File: config.mk
export PLATFORM = asap7
export DESIGN_NAME = ipsxe_floating_point_skid_buf_v1_0
export DESIGN_NICKNAME = d
export VERILOG_FILES = /design/src/rtl/ipsxe_floating_point_skid_buf_v1_0_pkg.sv /design/src/rtl/ipsxe_floating_point_skid_buf_v1_0.sv
export SDC_FILE = /design/constraint.sdc
export NUM_CORES = 1
export LEC_CHECK = 0
export BUFFER_PORTS_ARGS = -buffer_cell BUFx2_ASAP7_75t_R
export CORE_ASPECT_RATIO = 0.5
export CORE_MARGIN = 0.5
export CORE_UTILIZATION = 57
export CORNER = TC
export CTS_CLUSTER_SIZE = 12
export DETAILED_ROUTE_END_ITERATION = 10
export GPL_TIMING_DRIVEN = 0
export HOLD_SLACK_MARGIN = 6.0
export PLACE_DENSITY_LB_ADDON = 0.08
export SYNTH_ARGS = -nofsm -noshare
export SYNTH_HDL_FRONTEND = slang
export SYNTH_SLANG_ARGS = --single-unit
File: constraint.sdc
# times in ps, capacitances in fF
create_clock -name i_clk -period 310 [get_ports i_clk]
set_input_delay 62 -clock i_clk [delete_from_list [all_inputs] [get_ports i_clk]]
set_output_delay 62 -clock i_clk [all_outputs]
set_load 0.5 [all_outputs]
File: src/rtl/ipsxe_floating_point_skid_buf_v1_0_pkg.sv
// Shared floating-point definitions: skid buffer state encoding.
// The encoding doubles as the occupancy count (number of held words).
package ipsxe_floating_point_skid_buf_v1_0_pkg;

    typedef enum logic [1:0] {
        SKID_EMPTY = 2'd0,
        SKID_ONE   = 2'd1,
        SKID_FULL  = 2'd2
    } skid_state_t;

endpackage

File: src/rtl/ipsxe_floating_point_skid_buf_v1_0.sv
// Two-entry skid buffer in front of the operand register stage.
// Every output comes straight from a flop (or a decode of the state flop).
module ipsxe_floating_point_skid_buf_v1_0
    import ipsxe_floating_point_skid_buf_v1_0_pkg::*;
#(
    parameter int N = 64
) (
    input  logic         i_clk,
    input  logic         i_rst,
    input  logic         i_aclken,
    input  logic         i_s_tvalid,
    output logic         o_s_tready,
    input  logic [N-1:0] i_s_tdata,
    output logic         o_m_tvalid,
    input  logic         i_m_tready,
    output logic [N-1:0] o_m_tdata,
    output logic [1:0]   o_count
);

    skid_state_t  state_reg, state_next;
    logic [N-1:0] main_reg, main_next;
    logic [N-1:0] skid_reg, skid_next;
    logic         s_tready_reg;
    logic         in_xfer;
    logic         out_xfer;

    assign o_m_tvalid = (state_reg != SKID_EMPTY);
    assign o_count    = state_reg;
    assign o_m_tdata  = main_reg;
    assign o_s_tready = s_tready_reg;

    assign in_xfer  = i_aclken & i_s_tvalid & s_tready_reg;
    assign out_xfer = i_aclken & o_m_tvalid & i_m_tready;

    always_comb begin
        state_next = state_reg;
        main_next  = main_reg;
        skid_next  = skid_reg;
        case (state_reg)
            SKID_EMPTY: begin
                if (in_xfer) begin
                    state_next = SKID_ONE;
                    main_next  = i_s_tdata;
                end
            end
            SKID_ONE: begin
                if (in_xfer && out_xfer) begin
                    main_next = i_s_tdata;
                end else if (in_xfer) begin
                    state_next = SKID_FULL;
                    skid_next  = i_s_tdata;
                end else if (out_xfer) begin
                    state_next = SKID_EMPTY;
                end
            end
            SKID_FULL: begin
                // Upstream is stalled here, so only a drain can happen.
                if (out_xfer) begin
                    state_next = SKID_ONE;
                    main_next  = skid_reg;
                end
            end
            default: begin
                state_next = SKID_EMPTY;
            end
        endcase
    end

    // Ready tracks the next state unconditionally: with the enable low the
    // state holds, so this only changes anything on the first edge out of reset.
    always_ff @(posedge i_clk) begin
        if (i_rst) begin
            state_reg    <= SKID_EMPTY;
            main_reg     <= '0;
            skid_reg     <= '0;
            s_tready_reg <= 1'b0;
        end else begin
            state_reg    <= state_next;
            main_reg     <= main_next;
            skid_reg     <= skid_next;
            s_tready_reg <= (state_next != SKID_FULL);
        end
    end

endmodule
== Word level (Yosys, flattened, before mapping) ==
Index checks and enable logic that the tools add are counted.

* Output and inout bits: 68
* Word-level logic and storage cells: 31
* Bits in registers: 131
* Bits of input ports: 69

* Muxes and demuxes: 10
* Eq/ne operators: 6
* Bitwise operators: 5
* Reduce and logical (&&, ||, !) cells: 6

{| class="wikitable"
|+ Operators by type and width
! kind !! number
|-
| $mux W64 || 3
|-
| $pmux W64 S3 || 1
|-
| $mux W2 || 5
|-
| $ne A2 B2 Y1 const B || 4
|-
| $pmux W2 S3 || 1
|-
| $and A1 B1 Y1 || 4
|-
| $reduce_and A4 Y1 || 1
|-
| $reduce_and A3 Y1 || 1
|-
| $reduce_bool A3 Y1 || 1
|-
| $eq A2 B1 Y1 const B || 1
|-
| $eq A2 B2 Y1 const B || 1
|-
| $logic_not A2 Y1 || 1
|-
| $reduce_bool A2 Y1 || 1
|-
| $logic_and A1 B1 Y1 || 1
|-
| $not A1 Y1 || 1
|}

== Depth between registers and ports, before layout ==
Gate-level depths: netlist (run 1).

* Word-level depth: 8
* Mapped depth: 7
* Gate-level depth less buffers: 4

== Worst setup path after synthesis (run 1) ==
Ideal clock, no wire load.

* Path type: register to register
* Start: register state_reg[0], in the netlist o_count[0]
* End: register skid_reg[58]
* Required time: 289.9 ps
* Cell stages (with the launch flop): 8
* Setup time: 20.1 ps
* Path buffers: 3
* Path slack: 54.1 ps
* Period minus slack after synthesis: 255.9 ps
* Arrival: 235.8 ps
* Path through: DFFHQNx1 BUFx4f OR2x2 OR4x1 BUFx4f BUFx6f NAND2x1 OA211x2

* Cells in the longest elaborated chain, start to end: 6
* Elaborated cells between the ends (all ways): 7
* Those cells by class: eq/ne: 1; bitwise: 3; reduce/logical: 3

{| class="wikitable"
|+ RTL lines
! element !! RTL line !! text
|-
| from (decl) || ipsxe_floating_point_skid_buf_v1_0.sv:20 || <nowiki>skid_state_t state_reg, state_next;</nowiki>
|-
| from (signal assigned) || ipsxe_floating_point_skid_buf_v1_0.sv:78 || <nowiki>state_reg <= state_next;</nowiki>
|-
| $reduce_bool A2 Y1 || ipsxe_floating_point_skid_buf_v1_0.sv:27 || <nowiki>assign o_m_tvalid = (state_reg != SKID_EMPTY);</nowiki>
|-
| $and A1 B1 Y1 (2 in a row) || ipsxe_floating_point_skid_buf_v1_0.sv:33 || <nowiki>assign out_xfer = i_aclken & o_m_tvalid & i_m_tready;</nowiki>
|-
| $logic_and A1 B1 Y1 || ipsxe_floating_point_skid_buf_v1_0.sv:47 || <nowiki>if (in_xfer && out_xfer) begin</nowiki>
|-
| $not A1 Y1 (no line) || - ||
|-
| $reduce_and A3 Y1 (no line) * || - ||
|-
| to (signal assigned) || ipsxe_floating_point_skid_buf_v1_0.sv:80 || <nowiki>skid_reg <= skid_next;</nowiki>
|-
| to (decl) || ipsxe_floating_point_skid_buf_v1_0.sv:22 || <nowiki>logic [N-1:0] skid_reg, skid_next;</nowiki>
|}

Mark *: on every way between the ends. The rest lies on a longest branch, timed or not.
A chain may end at the register's enable or synchronous reset.

== Final worst setup path (run 1) ==
* Start: register state_reg[0], in the netlist o_count[0]
* End: output o_m_tvalid

* Cells in the longest elaborated chain, start to end: 1

{| class="wikitable"
|+ RTL lines
! element !! RTL line !! text
|-
| $reduce_bool A2 Y1 || ipsxe_floating_point_skid_buf_v1_0.sv:27 ||
|-
| to (decl) || ipsxe_floating_point_skid_buf_v1_0.sv:14 || <nowiki>output logic o_m_tvalid,</nowiki>
|}

No other way between the ends.

==> reports/metrics.yaml, run 1 <==
timing:
  finalMaxSlewViolations: 0
  hold_ws_ps: 10.6
  maxSlewHeadroom: 0.805
  setup_violations: 0
  setup_tns_ps: 0
  grt_setup_unrepaired: "false"
  hold_viol: 0
  fin_crit_sh: 0.958
  worstMarginPinSlew_ps: 62.4
  fin_crit_ps: 297
  max_freq_mhz: 3370
  skew_ps: 5.25
placed_design:
  port_buffers: 136
  postPlaceCellArea_sq_um: 108
  gp_congestion: 0.558
  hpwl_um: 1420
setup_path:
  path_buf_inv: 3
  crit_top_cell: "BUFx2"
  critical_path.top_delay_family: "buffers and inverters"
  crit_required_ps: 248
  cp.depth: 4
  start_kind: "flip-flop"
  r2r-start: "o_count[1]"
  critical_path_class: "flip-flop to output port"
  cpPeakStageDelay_ps: 51
  cpMaxStageDelayCell: "DFFHQNx1"
  critical_path_arrival_ps: 235
  crit_start: "o_count[0]"
  path_cells: "BUFx4f, BUFx2, NAND2x1, BUFx2"
  r2r_cells: 7
  path_max_fanout: 10
  endpoint_kind: "output port"
floorplanning:
  core_area_sq_um: 163
  die_height_um: 10.2
  std_cell_rows: 33
  initial_core_util: 0.590
  io-pin-count: 137
  die-width_um: 19.3
  die_area_sq_um: 197
pwr:
  clockPowerShare: 0.451
  power.density_mw_per_mm2: 10100
  power_w: 0.00114
  swShare: 0.222
  p_int_w: 0.000886
  peakVddDrop_v: 0.00455
  combinationalPowerShare: 0.090
  p_leak_nw: 112
  p_switching_w: 0.000253
  seqPwrFrac: 0.459
layout:
  final_area_sq_um: 113
  finalNetCount: 969
  layout_commonest_cell: "BUFx2"
  fill_cells: 883
  drive_above_1_share: 0.413
  antenna_cells: 0
  layout_common_cells: "202 x BUFx2, 132 x INVx1, 131 x DFFHQNx1"
  area_growth_pct: 17.7
route:
  wl_m4_um: 207
  postRouteAntennaNets: 0
  wl_m2_um: 824
  drt_wl_total_um: 2010
  drc: 0
  vias: 7408
  m3_wirelength_um: 910
  drt_iter0_markers: 164
  first_pass_iters: 4
  detail_route.wl_per_cell_um: 2.05
  avgViaCountPerCell: 7.59
global_route:
  grt_use_total: 0.128
  grt_max_degree: 20
  overflow: 0
  grt_pass1_wl_um: 3190
  grt_pass1_vias: 6751
clock_tree:
  clock-root-buffer: "BUFx4"
  clk_latency_ps: 84
  clkTransAtPathRegs_ps: 14
  cts_sinks: 131
  cts_inserted_buffers: 17
  cts_htree_levels: 4
  clk_path_buf_depth: 2
  tritoncts: "done"
logic_synthesis:
  synth_seq_cells: 131
  synth_cells: 744
  yosysTopAreaCell: "DFFHQNx1"
  yosysWarnings: 1
  synth_fp_nets: 813
  syn_avg_cell_area_sq_um: 0.129
  synthDistinctLibCells: 20
  yosysSeqAreaShare: 0.398
  syn_area_sq_um: 95.9
  yosysTopAreaCellShare: 0.398
  synth.area.top_cells: "DFFHQNx1 40%, AOI221x1 14%, AND3x1 12%, OA211x2 7.8%, OA21x2 6.8%"
flow_run:
  max_cap_violations: 0
min_path:
  hp-class: "primary input to flip-flop"
  holdPathStages: 3
  hp-start: "i_rst"
outcome:
  status: "finished clean"
==> worst reg2reg max path, stage by stage (launching register included) <==
cell and delay (ps):
DFFHQNx1 55, BUFx3 25, NAND2x1 12, OR4x1 41
BUFx2 36, BUFx2 48, AOI221x1 26, OA21x2 25
==> cells in the mapped netlist <==
| master | instances |
|---|---|
| AND2x2 | 1 |
| AND3x1 | 129 |
| AO21x1 | 3 |
| AOI21x1 | 2 |
| AOI221x1 | 65 |
| BUFx2 | 66 |
| BUFx3 | 6 |
| BUFx4f | 2 |
| BUFx6f | 4 |
| DFFHQNx1 | 131 |
| INVx1 | 132 |
| INVx2 | 1 |
| NAND2x1 | 68 |
| NOR2x1 | 1 |
| OA211x2 | 64 |
| OA21x2 | 64 |
| OA33x2 | 1 |
| OR2x2 | 1 |
| OR3x1 | 1 |
| OR4x1 | 2 |
==> stage by stage <==
stage | setup slack (ps) | instances | utilization
5_1_grt | 2.13 | 976 | 0.694
3_5_place_dp | 16.7 | 946 | 0.662
6_report | 12.9 | 976 | 0.694
3_3_place_gp | 20.4 | 946 | 0.662
4_1_cts | 11.9 | 976 | 0.694
2_1_floorplan | 54.1 | 744 | -
==> kinds of logic after synthesis <==
group                  synth area share
AOI/OAI and AO/OA                 0.291
buffers and inverters             0.125
DFF                               0.398
and+or+nand+nor                   0.186
==> routing by layer <==
layer  vias up  part of all wire  global-route usage
M7           -                 0                   0
M4         103              0.10              0.0345
M5           2             0.031              0.0329
M3         477              0.45               0.235
M2        3955              0.41               0.327
M1        2871                 -                   -
M6           0                 0                   0
==> power groups by stage <==
stage	Combinational, W	Clock [W]	Sequential (W)
6_report	0.000102	0.000513	0.000523
5_1_grt	0.000108	0.000531	0.000523
4_1_cts	0.000102	0.000515	0.000523
3_5_place_dp	0.000102	0	0.000538
3_3_place_gp	0.000101	0	0.000538
2_1_floorplan	0.0000633	0	0.000538
==> final timing paths <==
path	endpoint	slack (ps)
worst max-delay path	o_m_tvalid	13
worst min-delay path	o_count[1]	11
worst max register to register	o_m_tdata[43]	29
worst min register to register	o_m_tdata[41]	81
==> cell type report <==
class	count	area, sq um	area share
Multi-Input combinational cell	402	45.7	0.405
Sequential cell	131	38.2	0.339
Timing Repair Buffer	138	10.1	0.0893
Buffer	77	6.09	0.0540
Inverter	133	5.83	0.0517
Clock buffer	28	4.96	0.0439
Tap cell	66	1.92	0.0171
Clock inverter	1	0.0729	0.000646
==> timing repair <==
item	in CTS	in global routing
hold buffers	1	0
resized for setup	1	0
setup buffers	1	0
hold endpoints to repair	2	0
endpoints found under the setup margin	1	0
Power figures use the tool's default switching activity.
==> inputs of run 2 (changes only) <==
--- a/config.mk
+++ b/config.mk
@@ -15,6 +15,7 @@
 export GPL_TIMING_DRIVEN = 0
 export HOLD_SLACK_MARGIN = 6.0
 export PLACE_DENSITY_LB_ADDON = 0.08
+export RECOVER_POWER = 50
 export SYNTH_ARGS = -nofsm -noshare
 export SYNTH_HDL_FRONTEND = slang
 export SYNTH_SLANG_ARGS = --single-unit
==> run 2 against run 1 <==
  * Global-route usage unchanged
  * Sequential share of layout area about the same
  * Combinational power about the same
  * Worst hold slack better by 0.14 ps
  * Register-to-register slack worse by 7 ps
  * Cell count unchanged
  * Via count about the same
  * Clock power about the same
  * Setup slack better by 0.62 ps
  * Clock-buffer cell count unchanged
  * Routed wire length about the same
  * First-iteration DRC count up 1.8%
  * Largest cell class unchanged
  * Largest power group unchanged
==> reports/metrics.yaml, run 2 (same netlist as run 1, synthesis figures left out) <==
outcome:
  status: "finished clean"
placed_design:
  hpwl_um: 1420
  gp_congestion: 0.558
  dp.cells: 946
  port_buffers: 136
timing:
  maxSlewHeadroom: 0.805
  hold_viol: 0
  fin_crit_sh: 0.956
  worstMarginPinSlew_ps: 62.3
  setup_tns_ps: 0
  max_freq_mhz: 3370
  setup_violations: 0
  fin_crit_ps: 296
  skew_ps: 5.21
  grt_setup_unrepaired: "false"
  finalMaxSlewViolations: 0
pwr:
  p_switching_w: 0.000253
  clockPowerShare: 0.451
  swShare: 0.222
  power.density_mw_per_mm2: 10100
  p_leak_nw: 111
  combinationalPowerShare: 0.090
  p_int_w: 0.000886
  seqPwrFrac: 0.459
  peakVddDrop_v: 0.00454
layout:
  antenna_cells: 0
  area_growth_pct: 17.6
  finalNetCount: 969
  fin_cells: 976
  layout_common_cells: "206 x BUFx2, 133 x INVx1, 131 x DFFHQNx1"
  multi_input_area_sq_um: 45.7
  fill_cells: 886
  drive_above_1_share: 0.412
  layout_commonest_cell: "BUFx2"
  register_area_sq_um: 38.2
setup_path:
  path_cells: "INVx1, BUFx3, BUFx2"
  endpoint_kind: "output port"
  start_kind: "flip-flop"
  critical_path.top_delay_family: "buffers and inverters"
  path_max_fanout: 19
  r2r-start: "o_count[0]"
  crit_required_ps: 248
  cpMaxStageDelayCell: "DFFHQNx1"
  path_buf_inv: 3
  crit_start: "o_count[1]"
  critical_path_class: "flip-flop to output port"
  critical_path_arrival_ps: 234
  cpPeakStageDelay_ps: 53
min_path:
  hp-start: "i_rst"
  hp-class: "primary input to flip-flop"
floorplanning:
  die_area_sq_um: 197
  die-width_um: 19.3
  core_area_sq_um: 163
  die_height_um: 10.2
  io-pin-count: 137
  initial_core_util: 0.590
  std_cell_rows: 33
global_route:
  overflow: 0
  grt_max_degree: 20
  grt_pass1_vias: 6751
  grt_use_total: 0.128
  grt_pass1_wl_um: 3190
clock_tree:
  cts_htree_levels: 4
  tritoncts: "done"
  cts_inserted_buffers: 17
  clock-root-buffer: "BUFx4"
  clkTransAtPathRegs_ps: 14
  clk_latency_ps: 84
  cts_sinks: 131
  clk_path_buf_depth: 2
route:
  drc: 0
  postRouteAntennaNets: 0
  detail_route.wl_per_cell_um: 2.06
  avgViaCountPerCell: 7.59
  drt_wl_total_um: 2010
  vias: 7403
  first_pass_iters: 4
  drt_iter0_markers: 167
flow_run:
  max_cap_violations: 0
==> run 2: changes by cell type in the layout (fill, tap and decap cells not counted) <==
cell    change
BUFx3       -3
BUFx2       +4
INVx1       +1
INVx2       -1
BUFx4f      -1
==> run 2: repair_timing <==
item	in CTS	in global routing
gates resized for setup	1	0
hold endpoints to repair	2	0
setup buffers	1	0
hold buffers	1	0
endpoints found under the setup margin	1	0
==> run 2: area by class of cell <==
type / count / share of cell area
plain buffers: 77 / 0.0533
well taps: 66 / 0.0171
multi-input cells: 402 / 0.405
clock inverters: 1 / 0.000647
inverters: 133 / 0.0516
clock buffers: 28 / 0.0440
flip-flops and latches: 131 / 0.339
repair buffers: 138 / 0.0894
==> run 2: routing by layer <==
layer	wire length (um)	vias up	global-route usage
M1	-	2871	-
M2	825	3956	0.327
M3	910	473	0.235
M4	207	103	0.0345
M5	63	0	0.0329
M6	0	0	0
M7	0	-	0
==> run 2: final timing paths <==
kind / endpoint / slack [ps] / cells after the start
worst max-delay path: o_count[1] / 14 / 3
worst min-delay path: o_count[1] / 11 / 3
worst max register to register: skid_reg[39] / 22 / 7
worst min register to register: o_m_tdata[41] / 81 / 3
==> run 2: metrics by stage <==
| step | util | cell area, sq um | hold WS [ps] | power (W) | setup WS (ps) |
|---|---|---|---|---|---|
| 6_report | 0.693 | 113 | 10.8 | 0.00114 | 13.5 |
| 5_1_grt | 0.693 | 113 | 7.46 | 0.00116 | 2.13 |
| 4_1_cts | 0.694 | 113 | 9.88 | 0.00114 | 11.9 |
| 3_5_place_dp | 0.662 | 108 | 80.7 | 0.000640 | 16.7 |
| 3_3_place_gp | 0.662 | 108 | 80.6 | 0.000639 | 20.4 |
| 2_1_floorplan | - | 95.9 | 56.7 | 0.000601 | 54.1 |
==> run 2: worst register-to-register path, stage delays in order (launching register included) <==
cell	delay, ps
DFFHQNx1	51
BUFx4f	28
OR2x2	26
OR4x1	47
BUFx2	43
BUFx6f	35
NAND2x1	17
OA211x2	28
==> run 2: power by group through the flow <==
stage | sequential [W] | clock, W | combinational [W]
floorplan | 0.000538 | 0 | 0.0000633
finish | 0.000523 | 0.000513 | 0.000102
global placement | 0.000538 | 0 | 0.000101
global route | 0.000523 | 0.000531 | 0.000108
detailed placement | 0.000538 | 0 | 0.000102
CTS | 0.000523 | 0.000515 | 0.000102
==> inputs of run 3 (changes only) <==
--- a/config.mk
+++ b/config.mk
@@ -6,9 +6,11 @@
 export NUM_CORES = 1
 export LEC_CHECK = 0
 export BUFFER_PORTS_ARGS = -buffer_cell BUFx2_ASAP7_75t_R
+export CELL_PAD_IN_SITES_DETAIL_PLACEMENT = 1
+export CELL_PAD_IN_SITES_GLOBAL_PLACEMENT = 1
 export CORE_ASPECT_RATIO = 0.5
 export CORE_MARGIN = 0.5
-export CORE_UTILIZATION = 57
+export CORE_UTILIZATION = 44
 export CORNER = TC
 export CTS_CLUSTER_SIZE = 12
 export DETAILED_ROUTE_END_ITERATION = 10
==> run 3 against run 2 <==
  * Maximum frequency is 0.41% lower
  * Critical path depth stayed put
  * Power is 4.8% lower
  * Sequential share of layout area hardly changed
  * Setup slack worse by 1.2 ps
  * Routed wire length is 15% higher
  * Non-clock buffer count is 7 higher
  * Cell count is 1.4% higher
  * Utilization is 16 points lower
  * Global-route usage is 1.4 points lower
  * Critical path type unchanged
  * Largest cell class unchanged
  * Highest routed layer unchanged
==> reports/metrics.yaml, run 3 (same netlist as run 1, synthesis figures left out) <==
global_route:
  grt_max_degree: 20
  overflow: 0
  grt_use_total: 0.114
  grt_pass1_vias: 7262
  grt_pass1_wl_um: 3640
route:
  drc: 0
  drt_wl_total_um: 2310
  postRouteAntennaNets: 0
  vias: 7472
  wl_m4_um: 167
  drt_iter0_markers: 136
  avgViaCountPerCell: 7.55
  first_pass_iters: 4
  detail_route.wl_per_cell_um: 2.34
  wl_m2_um: 1030
  m3_wirelength_um: 1040
pwr:
  power.density_mw_per_mm2: 9610
  clockPowerShare: 0.420
  peakVddDrop_v: 0.00422
  power_w: 0.00108
  p_leak_nw: 111
  combinationalPowerShare: 0.097
  p_int_w: 0.000838
  p_switching_w: 0.000246
  seqPwrFrac: 0.483
  swShare: 0.227
setup_path:
  path_cells: "INVx1, BUFx4f, BUFx2"
  critical_path_class: "flip-flop to output port"
  critical_path_arrival_ps: 236
  rr_endpoint: "o_m_tdata[5]"
  crit_start: "o_count[1]"
  start_kind: "flip-flop"
  endpoint_kind: "output port"
  reg2reg_slack_ps: 22
  cpMaxStageDelayCell: "DFFHQNx1"
  critPathCapture: "o_count[1]"
  cpPeakStageDelay_ps: 53
  r2r_cells: 7
  crit_required_ps: 248
  r2r-start: "o_count[0]"
  path_max_fanout: 19
layout:
  area_growth_pct: 17.6
  finalNetCount: 976
  antenna_cells: 0
  drive_above_1_share: 0.415
  layout_commonest_cell: "BUFx2"
  layout_common_cells: "218 x BUFx2, 133 x INVx1, 131 x DFFHQNx1"
  fin_cells: 990
  fin_util: 0.529
timing:
  grt_setup_unrepaired: "false"
  hold_ws_ps: 11.5
  fin_crit_sh: 0.960
  fin_crit_ps: 298
  skew_ps: 4.45
  max_freq_mhz: 3360
  hold_viol: 0
  finalMaxSlewViolations: 0
  setup_violations: 0
  setup_tns_ps: 0
  worstMarginPinSlew_ps: 63.4
  maxSlewHeadroom: 0.802
floorplanning:
  io-pin-count: 137
  core_area_sq_um: 213
  die_area_sq_um: 250
  die-width_um: 21.9
  die_height_um: 11.4
  initial_core_util: 0.449
  std_cell_rows: 38
clock_tree:
  tritoncts: "done"
  clk_path_buf_depth: 2
  clock-root-buffer: "BUFx4"
  clk_latency_ps: 85
  clkTransAtPathRegs_ps: 14
  cts_sinks: 131
  cts_inserted_buffers: 17
  cts_htree_levels: 4
outcome:
  status: "finished clean"
placed_design:
  port_buffers: 136
  dp.cells: 956
  hpwl_um: 1620
  gp_congestion: 0.536
flow_run:
  max_cap_violations: 0
min_path:
  hp-class: "primary input to flip-flop"
run 3: stage by stage:
stage,setup WS (ps),instance area (sq um)
floorplan,54.1,95.9
global placement,14.9,108
detailed placement,14.3,108
CTS,6.49,112
global route,2.56,113
finish,12.3,113
run 3: worst min path at each step:
stage                  start             to  slack (ps)  depth (start not counted)
6_report       i_s_tdata[42]   skid_reg[42]          12                          2
5_1_grt        i_s_tdata[36]   skid_reg[36]           6                          2
4_1_cts        i_s_tdata[14]   skid_reg[14]           6                          2
3_5_place_dp   o_m_tdata[39]  o_m_tdata[39]          81                          3
3_3_place_gp   o_m_tdata[46]  o_m_tdata[46]          81                          3
2_1_floorplan          i_rst     o_count[1]          57                          1
run 3: power groups by stage:
stage | clock network, W | registers (W) | logic [W]
final | 0.000455 | 0.000523 | 0.000105
after global routing | 0.000475 | 0.000523 | 0.000111
after CTS | 0.000459 | 0.000524 | 0.000104
after detailed placement | 0 | 0.000538 | 0.000103
after global placement | 0 | 0.000538 | 0.000103
after floorplan | 0 | 0.000538 | 0.0000633
run 3: worst max-delay path, delay by kind of cell, from the launching register on:
kind | cells | cell delay (ps)
buffers and inverters | 3 | 93
flip-flops | 1 | 53
run 3: cell type report:
class | instances | area, sq um
Fill cell | 1476 | 101
Multi-Input combinational cell | 402 | 45.7
Sequential cell | 131 | 38.2
Timing Repair Buffer | 145 | 10.6
Buffer | 77 | 6.04
Inverter | 133 | 5.82
Clock buffer | 26 | 4.24
Tap cell | 76 | 2.22
run 3: repair_timing:
item,in CTS,in global routing
gates resized for setup,1,1
hold buffers,1,7
setup endpoints to repair,1,1
endpoints found under the hold margin,2,7
setup buffers,1,0
cloned,0,0
run 3: routing by layer:
metal / global-route usage / share of wire / vias to the layer above
M7: 0 / 0 / -
M6: 0 / 0 / 0
M5: 0.0316 / 0.032 / 0
M4: 0.0356 / 0.072 / 115
M3: 0.210 / 0.45 / 387
M2: 0.285 / 0.44 / 4088
M1: - / - / 2882
